<file path="config.mk">
export PLATFORM = asap7
export DESIGN_NAME = fp32_addsub_seq_flat
export DESIGN_NICKNAME = d
export VERILOG_FILES = /design/src/rtl/fp32_addsub_seq_if.sv /design/src/rtl/fp32_addsub_seq.sv /design/src/flat_wrapper.sv
export SDC_FILE = /design/constraint.sdc
export NUM_CORES = 1
export LEC_CHECK = 0
export BUFFER_PORTS_ARGS = -buffer_cell BUFx2_ASAP7_75t_R
export CORE_MARGIN = 1.2
export CORE_UTILIZATION = 30
export CORNER = TC
export CTS_CLUSTER_DIAMETER = 30
export DETAILED_ROUTE_END_ITERATION = 10
export HOLD_SLACK_MARGIN = 10.0
export PLACE_DENSITY = 0.61
export RECOVER_POWER = 25
export SLEW_MARGIN = 20
export SYNTH_ARGS = -nofsm -noshare
export SYNTH_HDL_FRONTEND = slang
export SYNTH_SLANG_ARGS = --single-unit
</file>
<file path="constraint.sdc">
# times in ps, capacitances in fF
create_clock -name clk_i -period 600 [get_ports clk_i]
set_input_delay 90 -clock clk_i [delete_from_list [all_inputs] [get_ports clk_i]]
set_output_delay 90 -clock clk_i [all_outputs]
set_load 5 [all_outputs]
</file>
<file path="src/rtl/fp32_addsub_seq_if.sv">
// Handshake and operand/result bundle for the sequential fp32 add/sub unit.
// master drives operands and accepts results; slave is the arithmetic unit.
interface fp32_addsub_seq_if #(
  parameter int WIDTH = 32
);
  logic             in_valid_i;
  logic             in_ready_o;
  logic             op_i;
  logic [WIDTH-1:0] a_i;
  logic [WIDTH-1:0] b_i;
  logic             out_valid_o;
  logic             out_ready_i;
  logic [WIDTH-1:0] result_o;
  logic             overflow_o;
  logic             invalid_o;

  modport master (
    output in_valid_i, op_i, a_i, b_i, out_ready_i,
    input  in_ready_o, out_valid_o, result_o, overflow_o, invalid_o
  );

  modport slave (
    input  in_valid_i, op_i, a_i, b_i, out_ready_i,
    output in_ready_o, out_valid_o, result_o, overflow_o, invalid_o
  );
endinterface

</file>
<file path="src/rtl/fp32_addsub_seq.sv">
// Multi-cycle fp32 adder/subtractor: one operation in flight, fixed 5-cycle latency,
// round-to-nearest-even, denormals flushed to zero on input and output.
module fp32_addsub_seq #(
  parameter int WIDTH    = 32,
  parameter int GRS_BITS = 3
) (
  input logic                clk_i,
  input logic                rst_ni,
  fp32_addsub_seq_if.slave   bus
);

  localparam int MW  = 24 + GRS_BITS;
  localparam int LZW = $clog2(MW + 1);

  typedef enum logic [2:0] {
    IDLE, UNPACK, ALIGN, ADD, NORM, ROUND, DONE
  } state_t;

  state_t state_reg, state_next;

  // Stage registers
  logic [WIDTH-1:0] a_reg, b_reg;
  logic             op_reg;
  logic             x_sign_reg, y_sign_reg;
  logic [7:0]       x_exp_reg, y_exp_reg;
  logic [23:0]      x_mant_reg, y_mant_reg;
  logic             spec_valid_reg, spec_invalid_reg;
  logic [WIDTH-1:0] spec_result_reg;
  logic [MW-1:0]    x_ext_reg, y_al_reg;
  logic [MW:0]      sum_reg;
  logic [MW-1:0]    norm_mant_reg;
  logic signed [9:0] norm_exp_reg;
  logic             norm_zero_reg, norm_sign_reg;
  logic [WIDTH-1:0] result_reg;
  logic             overflow_reg, invalid_reg;

  // ---------------- FSM ----------------
  always_ff @(posedge clk_i) begin
    if (!rst_ni) state_reg <= IDLE;
    else         state_reg <= state_next;
  end

  always_comb begin
    state_next = state_reg;
    case (state_reg)
      IDLE:    if (bus.in_valid_i) state_next = UNPACK;
      UNPACK:  state_next = ALIGN;
      ALIGN:   state_next = ADD;
      ADD:     state_next = NORM;
      NORM:    state_next = ROUND;
      ROUND:   state_next = DONE;
      DONE:    if (bus.out_ready_i) state_next = IDLE;
      default: state_next = IDLE;
    endcase
  end

  always_comb begin
    bus.in_ready_o  = (state_reg == IDLE);
    bus.out_valid_o = (state_reg == DONE);
  end

  assign bus.result_o   = result_reg;
  assign bus.overflow_o = overflow_reg;
  assign bus.invalid_o  = invalid_reg;

  // ---------------- UNPACK ----------------
  logic [7:0]  a_exp, b_exp;
  logic        a_sign, b_sign_eff;
  logic [30:0] a_mag, b_mag;
  logic        a_nan, b_nan, a_inf, b_inf, swap;
  logic        spec_valid_next, spec_invalid_next;
  logic [WIDTH-1:0] spec_result_next;

  always_comb begin
    a_exp      = a_reg[30:23];
    b_exp      = b_reg[30:23];
    a_sign     = a_reg[31];
    b_sign_eff = b_reg[31] ^ op_reg;
    a_mag      = (a_exp == 8'd0) ? 31'd0 : a_reg[30:0];
    b_mag      = (b_exp == 8'd0) ? 31'd0 : b_reg[30:0];
    a_nan      = (&a_exp) && (|a_reg[22:0]);
    b_nan      = (&b_exp) && (|b_reg[22:0]);
    a_inf      = (&a_exp) && !(|a_reg[22:0]);
    b_inf      = (&b_exp) && !(|b_reg[22:0]);
    swap       = (b_mag > a_mag);

    // Specials resolved up front; ROUND picks them over the arithmetic path.
    spec_valid_next   = 1'b1;
    spec_invalid_next = 1'b0;
    spec_result_next  = '0;
    if (a_nan || b_nan || (a_inf && b_inf && (a_sign != b_sign_eff))) begin
      spec_result_next  = 32'h7FC0_0000;
      spec_invalid_next = 1'b1;
    end else if (a_inf) begin
      spec_result_next = {a_sign, a_reg[30:0]};
    end else if (b_inf) begin
      spec_result_next = {b_sign_eff, b_reg[30:0]};
    end else if (a_mag == 31'd0 && b_mag == 31'd0) begin
      spec_result_next = {a_sign & b_sign_eff, 31'd0};
    end else if (b_mag == 31'd0) begin
      spec_result_next = {a_sign, a_mag};
    end else if (a_mag == 31'd0) begin
      spec_result_next = {b_sign_eff, b_mag};
    end else begin
      spec_valid_next = 1'b0;
    end
  end

  // ---------------- ALIGN ----------------
  logic [7:0]      shift_d;
  logic [MW-1:0]   y_ext;
  logic [2*MW-1:0] y_wide;
  logic [MW-1:0]   y_al_next;

  always_comb begin
    shift_d = x_exp_reg - y_exp_reg;
    y_ext   = {y_mant_reg, {GRS_BITS{1'b0}}};
    y_wide  = {y_ext, {MW{1'b0}}} >> shift_d;
    if (shift_d >= 8'(MW))
      y_al_next = {{(MW-1){1'b0}}, |y_mant_reg};
    else
      y_al_next = {y_wide[2*MW-1:MW+1], y_wide[MW] | (|y_wide[MW-1:0])};
  end

  // ---------------- ADD ----------------
  logic [MW:0] sum_next;

  always_comb begin
    if (x_sign_reg ^ y_sign_reg) sum_next = {1'b0, x_ext_reg} - {1'b0, y_al_reg};
    else                         sum_next = {1'b0, x_ext_reg} + {1'b0, y_al_reg};
  end

  // ---------------- NORM ----------------
  logic [LZW-1:0]    lzc;
  logic [MW-1:0]     norm_mant_next;
  logic signed [9:0] norm_exp_next;
  logic              norm_zero_next, norm_sign_next;

  always_comb begin
    lzc = LZW'(MW);
    for (int i = 0; i < MW; i++) begin
      if (sum_reg[i]) lzc = LZW'(MW - 1 - i);
    end

    norm_sign_next = x_sign_reg;
    norm_zero_next = 1'b0;
    if (sum_reg[MW]) begin
      norm_mant_next = {sum_reg[MW:2], sum_reg[1] | sum_reg[0]};
      norm_exp_next  = $signed({2'b00, x_exp_reg}) + 10'sd1;
    end else begin
      norm_mant_next = sum_reg[MW-1:0] << lzc;
      norm_exp_next  = $signed({2'b00, x_exp_reg}) - $signed({{(10-LZW){1'b0}}, lzc});
    end

    if (sum_reg == '0) begin
      norm_zero_next = 1'b1;
      norm_sign_next = 1'b0;
    end else if (norm_exp_next <= 10'sd0) begin
      norm_zero_next = 1'b1;
    end
  end

  // ---------------- ROUND ----------------
  logic [23:0]       kept;
  logic              guard, round_sticky, round_up;
  logic [24:0]       rounded;
  logic signed [9:0] exp_r;
  logic [22:0]       frac_r;
  logic [WIDTH-1:0]  result_next;
  logic              overflow_next, invalid_next;

  always_comb begin
    kept         = norm_mant_reg[MW-1:GRS_BITS];
    guard        = norm_mant_reg[GRS_BITS-1];
    round_sticky = |norm_mant_reg[GRS_BITS-2:0];
    round_up     = guard && (round_sticky || kept[0]);
    rounded      = {1'b0, kept} + {24'd0, round_up};
    exp_r        = norm_exp_reg + (rounded[24] ? 10'sd1 : 10'sd0);
    frac_r       = rounded[24] ? 23'd0 : rounded[22:0];

    overflow_next = 1'b0;
    invalid_next  = 1'b0;
    if (spec_valid_reg) begin
      result_next  = spec_result_reg;
      invalid_next = spec_invalid_reg;
    end else if (norm_zero_reg) begin
      result_next = {norm_sign_reg, 31'd0};
    end else if (exp_r >= 10'sd255) begin
      result_next   = {norm_sign_reg, 31'h7F80_0000};
      overflow_next = 1'b1;
    end else begin
      result_next = {norm_sign_reg, exp_r[7:0], frac_r};
    end
  end

  // Pipeline-stage datapath; contents only matter while the FSM walks the stages.
  always_ff @(posedge clk_i) begin
    case (state_reg)
      IDLE: begin
        if (bus.in_valid_i) begin
          a_reg  <= bus.a_i;
          b_reg  <= bus.b_i;
          op_reg <= bus.op_i;
        end
      end
      UNPACK: begin
        x_sign_reg       <= swap ? b_sign_eff : a_sign;
        y_sign_reg       <= swap ? a_sign : b_sign_eff;
        x_exp_reg        <= swap ? b_mag[30:23] : a_mag[30:23];
        y_exp_reg        <= swap ? a_mag[30:23] : b_mag[30:23];
        x_mant_reg       <= swap ? {|b_mag, b_mag[22:0]} : {|a_mag, a_mag[22:0]};
        y_mant_reg       <= swap ? {|a_mag, a_mag[22:0]} : {|b_mag, b_mag[22:0]};
        spec_valid_reg   <= spec_valid_next;
        spec_invalid_reg <= spec_invalid_next;
        spec_result_reg  <= spec_result_next;
      end
      ALIGN: begin
        x_ext_reg <= {x_mant_reg, {GRS_BITS{1'b0}}};
        y_al_reg  <= y_al_next;
      end
      ADD: sum_reg <= sum_next;
      NORM: begin
        norm_mant_reg <= norm_mant_next;
        norm_exp_reg  <= norm_exp_next;
        norm_zero_reg <= norm_zero_next;
        norm_sign_reg <= norm_sign_next;
      end
      default: ;
    endcase
  end

  always_ff @(posedge clk_i) begin
    if (!rst_ni) begin
      result_reg   <= '0;
      overflow_reg <= 1'b0;
      invalid_reg  <= 1'b0;
    end else if (state_reg == ROUND) begin
      result_reg   <= result_next;
      overflow_reg <= overflow_next;
      invalid_reg  <= invalid_next;
    end
  end

endmodule

</file>
<file path="src/flat_wrapper.sv">
// flat-port wrapper written by rule: the top's interface ports become plain ports
module fp32_addsub_seq_flat 
#(
  parameter int WIDTH    = 32,
  parameter int GRS_BITS = 3
)
  (clk_i, rst_ni, bus_in_valid_i, bus_op_i, bus_a_i, bus_b_i, bus_out_ready_i, bus_in_ready_o, bus_out_valid_o, bus_result_o, bus_overflow_o, bus_invalid_o);
  fp32_addsub_seq_if #(.WIDTH(WIDTH)) bus_i ();
  input logic clk_i;
  input logic rst_ni;
  input wire logic [$bits(bus_i.in_valid_i)-1:0] bus_in_valid_i;
  input wire logic [$bits(bus_i.op_i)-1:0] bus_op_i;
  input wire logic [$bits(bus_i.a_i)-1:0] bus_a_i;
  input wire logic [$bits(bus_i.b_i)-1:0] bus_b_i;
  input wire logic [$bits(bus_i.out_ready_i)-1:0] bus_out_ready_i;
  output wire logic [$bits(bus_i.in_ready_o)-1:0] bus_in_ready_o;
  output wire logic [$bits(bus_i.out_valid_o)-1:0] bus_out_valid_o;
  output wire logic [$bits(bus_i.result_o)-1:0] bus_result_o;
  output wire logic [$bits(bus_i.overflow_o)-1:0] bus_overflow_o;
  output wire logic [$bits(bus_i.invalid_o)-1:0] bus_invalid_o;
  assign bus_i.in_valid_i = bus_in_valid_i;
  assign bus_i.op_i = bus_op_i;
  assign bus_i.a_i = bus_a_i;
  assign bus_i.b_i = bus_b_i;
  assign bus_i.out_ready_i = bus_out_ready_i;
  assign bus_in_ready_o = bus_i.in_ready_o;
  assign bus_out_valid_o = bus_i.out_valid_o;
  assign bus_result_o = bus_i.result_o;
  assign bus_overflow_o = bus_i.overflow_o;
  assign bus_invalid_o = bus_i.invalid_o;
  fp32_addsub_seq #(.WIDTH(WIDTH), .GRS_BITS(GRS_BITS)) u_core (.clk_i(clk_i), .rst_ni(rst_ni), .bus(bus_i));
endmodule
</file>
==> results.yml, run 1 <==
final_layout:
  drive_gt1_share_pct: 33.08
  antennaDiodeCount: 0
  layoutNonFillerInstCount: 2881
  finalNetCount: 2651
  layout-area-overhead-vs-synth_pct: 6.800
yosys:
  synth_sequential_area_ratio_pct: 29.93
  ys.warnings.count: 1
  synthMostInstantiatedCell: "DFFHQNx1_ASAP7_75t_R"
  post_synth_inst_count: 2529
  synth.distinct_cells: 39
  synthSimpleGateAreaFrac_pct: 22.90
  mappedNetlistNets: 2607
  synthXorXnorAreaFrac_pct: 5.042
  synth_ff_type: "DFFHQNx1_ASAP7_75t_R"
  synth_top_cell_by_area: "DFFHQNx1_ASAP7_75t_R"
  synth.top_cells.by_area: "DFFHQNx1_ASAP7_75t_R 30%, AO21x1_ASAP7_75t_R 7.4%, BUFx2_ASAP7_75t_R 5.0%"
  synth_compound_gate_area_share_pct: 32.14
  yosys.area_share.adder_pct: 2.105
  postSynth.asyncResetShare_pct: 0
  ys_ff_latch: 320
  synth_largest_type_area_fraction_pct: 29.93
  synth.top_cells.by_count: "320 x DFFHQNx1_ASAP7_75t_R, 262 x AO21x1_ASAP7_75t_R, 215 x BUFx2_ASAP7_75t_R"
  syn-cell-area_um2: 311.8
  synthesis.area_per_instance_um2: 0.1233
  combinational_family_with_the_most_area_after_synthesis: "compound AO/OA/AOI/OAI gates"
timing:
  maxSlewHeadroom_pct: -54.74
  period_share_pct: 116.4
  timing_worst_slew_pin_value_ps: 495.2
  timing.hold.ws_ps: 15.08
  setup-violations-final: 13
  min_period_ps: 698.3
  max_freq_mhz: 1432
  finalHoldViolCount: 0
  grt_setup_unrepaired: "yes"
  fin_worst_skew_ps: 10.43
  maxSlewViolCount: 133
  final_worst_slack_ps: -98.26
worst_setup_path:
  timing_worst_setup_path_type: "flip-flop to flip-flop"
  buffering_stage_count_on_the_worst_path_with_inverters_included: 6
  worst-endpoint-required_ps: 680
  cp_slowest_stage_delay_ps: 54
  path_common_cell: "FAx1_ASAP7_75t_R"
  timing.critical_path.max_delay_family: "adder cells"
  reg2reg_to: "u_core.y_al_reg[0]"
  worst_ep_arrival_time_ps: 778
  timing.reg2reg.worst_path_depth: 25
  timing.critical_path.slowest_stage_cell: "DFFHQNx1_ASAP7_75t_R"
  crit_path_max_fanout: 6
  timing.rr.start: "u_core.y_exp_reg[0]"
  startpoint_types: "flip-flop"
  reg2reg_setup_slack_ps: -98
  cp-end-kind: "flip-flop"
clock_network:
  cts-htree-levels: 1
  cts-buffers-inserted: 18
  cts-hold-fix-buffers: 0
  cts_tree: "done"
  clock_sink_total: 320
  clk-insertion-delay-late_ps: 93
  max-clock-path-buffers: 3
  cts.root.buffer_cell: "BUFx8_ASAP7_75t_R"
  worst_setup_hold_path_clk_slew_ps: 25
routing:
  drt_iter0_markers: 680
  routed_wire_length_per_instance_um: 2.823
  vias_per_cell: 8.330
  routed_wirelength_um: 8132
  top_layer: "M5"
  m2Wirelength_um: 3452
  dr_wl_m4_um: 664
  detailroute.wirelength.m3_um: 3810
  detail_route.drc_violations: 0
  detailedRoute.firstPassIterationCount: 6
  via_total_after_detailed_routing: 24000
  antenna_left: 0
placement:
  globalplace.congestion: 0.6027
  dp.final_hpwl_um: 6207
  number_of_port_buffers: 104
  numPlacedInstances: 2836
flow_run:
  cap_viol_max_count: 0
worst_hold_path:
  whs_path_depth: 2
  min_to: "u_core.b_reg[4]"
  hp-start: "bus_b_i[4]"
  holdCritPathClass: "input pin to flip-flop"
global_route:
  via_count_of_the_first_global_routing_pass: 20660
  grt_ovf: 0
  groute.usage.overall_pct: 7.802
  grt_max_degree: 133
  grt_first_pass_wirelength_um: 11960
power:
  p_sw_share_pct: 41.89
  worst_ir_drop_vdd_mv: 6.107
  comb_power_share_pct: 64.9
  power_switching_w: 0.002132
  cellLeakagePower_nw: 291.4
  seq_power_share_pct: 25.6
  powerDensity_nw_per_um2: 15290
  internal_power_w: 0.002957
  clock_power_share_pct: 9.5
floorplanning:
  top_level_ports: 105
  start_util_pct: 30.40
  core_outline_area_um2: 1025
  row_count: 118
  floorplan.die.width_um: 34.64
  die_height_um: 34.64
  fp.dieArea_um2: 1200
status:
  failed_checks: "slew limit, setup timing"
  outcome: "complete, but fails checks"
## cell families after synthesis
kind of cell    count (synthesis)
flops                         320
fa+ha+maj                      45
simple gates                  790
buf+inv                       416
xor+xnor                       98
compound gates                860
## metrics by stage
stage          setup WS (ps)  cell area, um2  total power, W  utilization [%]  setup TNS, ps
4_1_cts               -98.38           332.6        0.005044            32.44         -254.4
3_3_place_gp          -110.8           323.6        0.004502            31.56         -504.3
3_5_place_dp          -115.1           323.6        0.004505            31.56         -575.2
2_1_floorplan         -73.47           311.9        0.003936                -         -257.3
6_report              -98.26           332.9        0.005090            32.47         -243.1
5_1_grt               -123.3           332.9        0.005257            32.47         -826.1
## power groups by stage
stage	Combinational [W]	Clock, W	Sequential (W)
finish	0.00330	0.000484	0.00130
global route	0.00343	0.000505	0.00132
CTS	0.00325	0.000488	0.00130
detailed placement	0.00318	0	0.00133
global placement	0.00318	0	0.00133
floorplan	0.00271	0	0.00123
## worst register-to-register path: cells and delay by family, from the launching register on
family	cells	stage delay, ps
fa+ha+maj	6	153
simple gates	5	141
compound gates	6	136
buf+inv	6	119
xor+xnor	2	86
flops	1	54
## worst max-delay path by stage
stage / startpoint / endpoint / slack (ps) / cells past startpoint
4_1_cts: u_core.y_exp_reg[0] / u_core.y_al_reg[0] / -98 / 25
3_3_place_gp: u_core.y_exp_reg[0] / u_core.y_al_reg[0] / -111 / 25
3_5_place_dp: u_core.y_exp_reg[0] / u_core.y_al_reg[0] / -115 / 25
2_1_floorplan: u_core.y_exp_reg[0] / u_core.y_al_reg[0] / -73 / 25
6_report: u_core.y_exp_reg[0] / u_core.y_al_reg[0] / -98 / 25
5_1_grt: u_core.y_exp_reg[0] / u_core.y_al_reg[0] / -123 / 25
## metal layers
layer,vias up,track usage (%)
M1,9139,-
M2,13510,19.84
M3,1230,15.15
M4,122,1.538
M5,0,1.436
M6,0,0
M7,-,0
## placed cells by master, fill, tap and decap left out, drive strengths merged, types with 42 or more instances in the layout
cell type	synthesis	final
OA211	118	118
OR2	52	52
AOI211	69	69
AO32	44	44
XNOR2	50	51
AO21	262	262
AND3	175	175
BUF	217	267
AND2	90	90
OR3	114	114
AND4	70	70
OAI21	42	42
NOR2	116	116
DFFHQN	320	320
NAND2	130	130
INV	199	204
AOI21	55	55
OA21	145	145
XOR2	48	48
## cell type report
class,instances,area (um2)
clock buffer,27,7.130
inverter,199,8.719
sequential,320,93.31
multi-input combinational,1794,194.2
fill,4858,692.4
clock inverter,5,0.5395
timing repair buffer,240,20.40
tap,296,8.631
## repair_timing
item / 4_1_cts / 5_1_grt
setup endpoints to repair: 26 / 28
gates resized for setup: 7 / 2
pin swaps: 18 / 11
gates cloned: 1 / 0
setup buffers: 9 / 6
No activity file was read; power rests on OpenSTA's default activity.
==> inputs of run 2 (changes only) <==
Settings changed: CORE_UTILIZATION 30 to 40, PLACE_DENSITY 0.61 to 0.72.
==> run 2 against run 1 <==
The run still ends with slew limit, setup timing unresolved; routed wire length shrank 4.2%; non-clock buffer count decreased by 14; global-route usage is 2.0 points higher; clock power increased by 4.8%; clock skew down 0.70 ps; largest power group unchanged; largest cell class unchanged; total power shrank 1.1%; die area decreased by 23%; utilization rose by 11 points; count of clock-buffer cells in the layout down 2.
==> results.yml, run 2 (synthesis gave the netlist of run 1 again) <==
floorplanning:
  row_count: 102
  fp.dieArea_um2: 919.1
  die_height_um: 30.32
  core_outline_area_um2: 767.4
  start_util_pct: 40.63
  floorplan.die.width_um: 30.32
  top_level_ports: 105
worst_setup_path:
  startpoint_types: "flip-flop"
  path_common_cell: "FAx1_ASAP7_75t_R"
  reg2reg_setup_slack_ps: -103
  crit_path_max_fanout: 7
  cp_slowest_stage_delay_ps: 55
  crit_path_launch: "u_core.y_exp_reg[0]"
  timing.critical_path.slowest_stage_cell: "DFFHQNx1_ASAP7_75t_R"
  critical_path_stages: 25
  cp-end-kind: "flip-flop"
  timing.reg2reg.worst_path_depth: 25
  reg2reg_to: "u_core.y_al_reg[0]"
  timing_worst_setup_path_type: "flip-flop to flip-flop"
  timing.rr.start: "u_core.y_exp_reg[0]"
  buffering_stage_count_on_the_worst_path_with_inverters_included: 6
  worst-endpoint-required_ps: 679
  cp-endpoint: "u_core.y_al_reg[0]"
  worst_ep_arrival_time_ps: 782
  timing.critical_path.max_delay_family: "adder cells"
routing:
  antenna_left: 0
  detailedRoute.firstPassIterationCount: 4
  routed_wire_length_per_instance_um: 2.755
  drt_iter0_markers: 779
  routed_wirelength_um: 7791
  vias_per_cell: 8.577
  via_total_after_detailed_routing: 24260
  detail_route.drc_violations: 0
worst_hold_path:
  hp-start: "bus_b_i[29]"
  holdCritPathClass: "input pin to flip-flop"
final_layout:
  final_cell_area_um2: 331.3
  finalNetCount: 2638
  layoutNonFillerInstCount: 2828
  antennaDiodeCount: 0
  commonest_cells_after_routing_fill_and_taps_aside: "320 x DFFHQNx1_ASAP7_75t_R, 262 x AO21x1_ASAP7_75t_R, 197 x INVx1_ASAP7_75t_R"
  drive_gt1_share_pct: 32.74
  mostFrequentLayoutCell: "DFFHQNx1_ASAP7_75t_R"
  layout-area-overhead-vs-synth_pct: 6.276
timing:
  grt_setup_unrepaired: "yes"
  max_freq_mhz: 1422
  fin_worst_skew_ps: 9.733
  maxSlewViolCount: 133
  finalHoldViolCount: 0
  min_period_ps: 703.3
  final_worst_slack_ps: -103.3
  period_share_pct: 117.2
  maxSlewHeadroom_pct: -49.08
  setup-violations-final: 24
  timing_worst_slew_pin_value_ps: 477.1
clock_network:
  cts-buffers-inserted: 19
  max-clock-path-buffers: 3
  cts.root.buffer_cell: "BUFx8_ASAP7_75t_R"
  worst_setup_hold_path_clk_slew_ps: 20
  clk-insertion-delay-late_ps: 91
  clock_sink_total: 320
  cts_tree: "done"
  cts-htree-levels: 1
global_route:
  grt_ovf: 0
  groute.usage.overall_pct: 9.776
  grt_max_degree: 133
  grt_first_pass_wirelength_um: 11790
  via_count_of_the_first_global_routing_pass: 21340
power:
  cellLeakagePower_nw: 289.9
  worst_ir_drop_vdd_mv: 6.666
  powerDensity_nw_per_um2: 15200
  total_power_w: 0.005035
flow_run:
  cap_viol_max_count: 0
placement:
  number_of_port_buffers: 104
  placed_cell_area_um2: 321.2
  numPlacedInstances: 2782
  globalplace.congestion: 0.6034
  dp.final_hpwl_um: 5942
status:
  failed_checks: "slew limit, setup timing"
  outcome: "complete, but fails checks"
-- run 2: changes by cell type in the layout (fill, tap and decap cells not counted), moves of 2 or more --
cell / delta
BUFx24_ASAP7_75t_R: +2
INVx3_ASAP7_75t_R: +2
BUFx10_ASAP7_75t_R: -2
BUFx6f_ASAP7_75t_R: -3
CKINVDCx6p67_ASAP7_75t_R: +2
BUFx3_ASAP7_75t_R: -11
-- run 2: report_power, final --
group          switching [W]  total, W  internal, W
registers           0.000309   0.00131      0.00101
logic                0.00158   0.00321      0.00163
clock network       0.000235  0.000507     0.000271
-- run 2: worst register-to-register path: cells and delay by family, from the launching register on --
kind	cells	stage delay, ps
xor+xnor	2	86
buf+inv	6	122
flops	1	55
compound gates	7	153
fa+ha+maj	6	156
simple gates	4	121
-- run 2: layer usage --
layer  share of wire (%)  GRT usage, %  wire [um]
M2                    37         23.30       2894
M3                    49         20.20       3832
M4                    11         2.062        858
M5                   2.6         1.782        205
M6                     0             0          0
M7                     0             0          0
-- run 2: cell type report --
type                            count  area, um2
Clock buffer                       25      7.407
Clock inverter                      8      1.443
Fill cell                        3561      436.1
Inverter                          199      8.733
Multi-Input combinational cell   1794      194.1
Sequential cell                   320      93.31
Tap cell                          256      7.465
Timing Repair Buffer              226      18.81
-- run 2: worst min path at each step --
| stage | end | slack, ps | depth (start not counted) |
|---|---|---|---|
| after global routing | u_core.b_reg[30] | 13 | 2 |
| after global placement | u_core.spec_result_reg[22] | 52 | 1 |
| after floorplan | u_core.spec_result_reg[24] | 50 | 1 |
| after detailed placement | u_core.spec_result_reg[24] | 53 | 1 |
| after CTS | u_core.b_reg[26] | 15 | 2 |
| final | u_core.b_reg[29] | 18 | 2 |
-- run 2: timing repair --
action / in CTS / in global routing
pin swaps: 10 / 9
resized for setup: 1 / 5
setup buffers: 8 / 4
hold buffers: 0 / 0
gates cloned: 1 / 0
setup endpoints to repair: 18 / 30
-- run 2: stage by stage --
step / worst slack, ps / hold slack, ps / utilization [%] / TNS, ps
finish: -103.3 / 18.44 / 43.18 / -384.3
global route: -123.2 / 13.28 / 43.18 / -930.7
CTS: -95.55 / 14.91 / 43.14 / -222.8
detailed placement: -104.0 / 52.51 / 41.86 / -388.7
global placement: -104.4 / 52.04 / 41.86 / -425.7
floorplan: -73.47 / 50.02 / - / -257.3
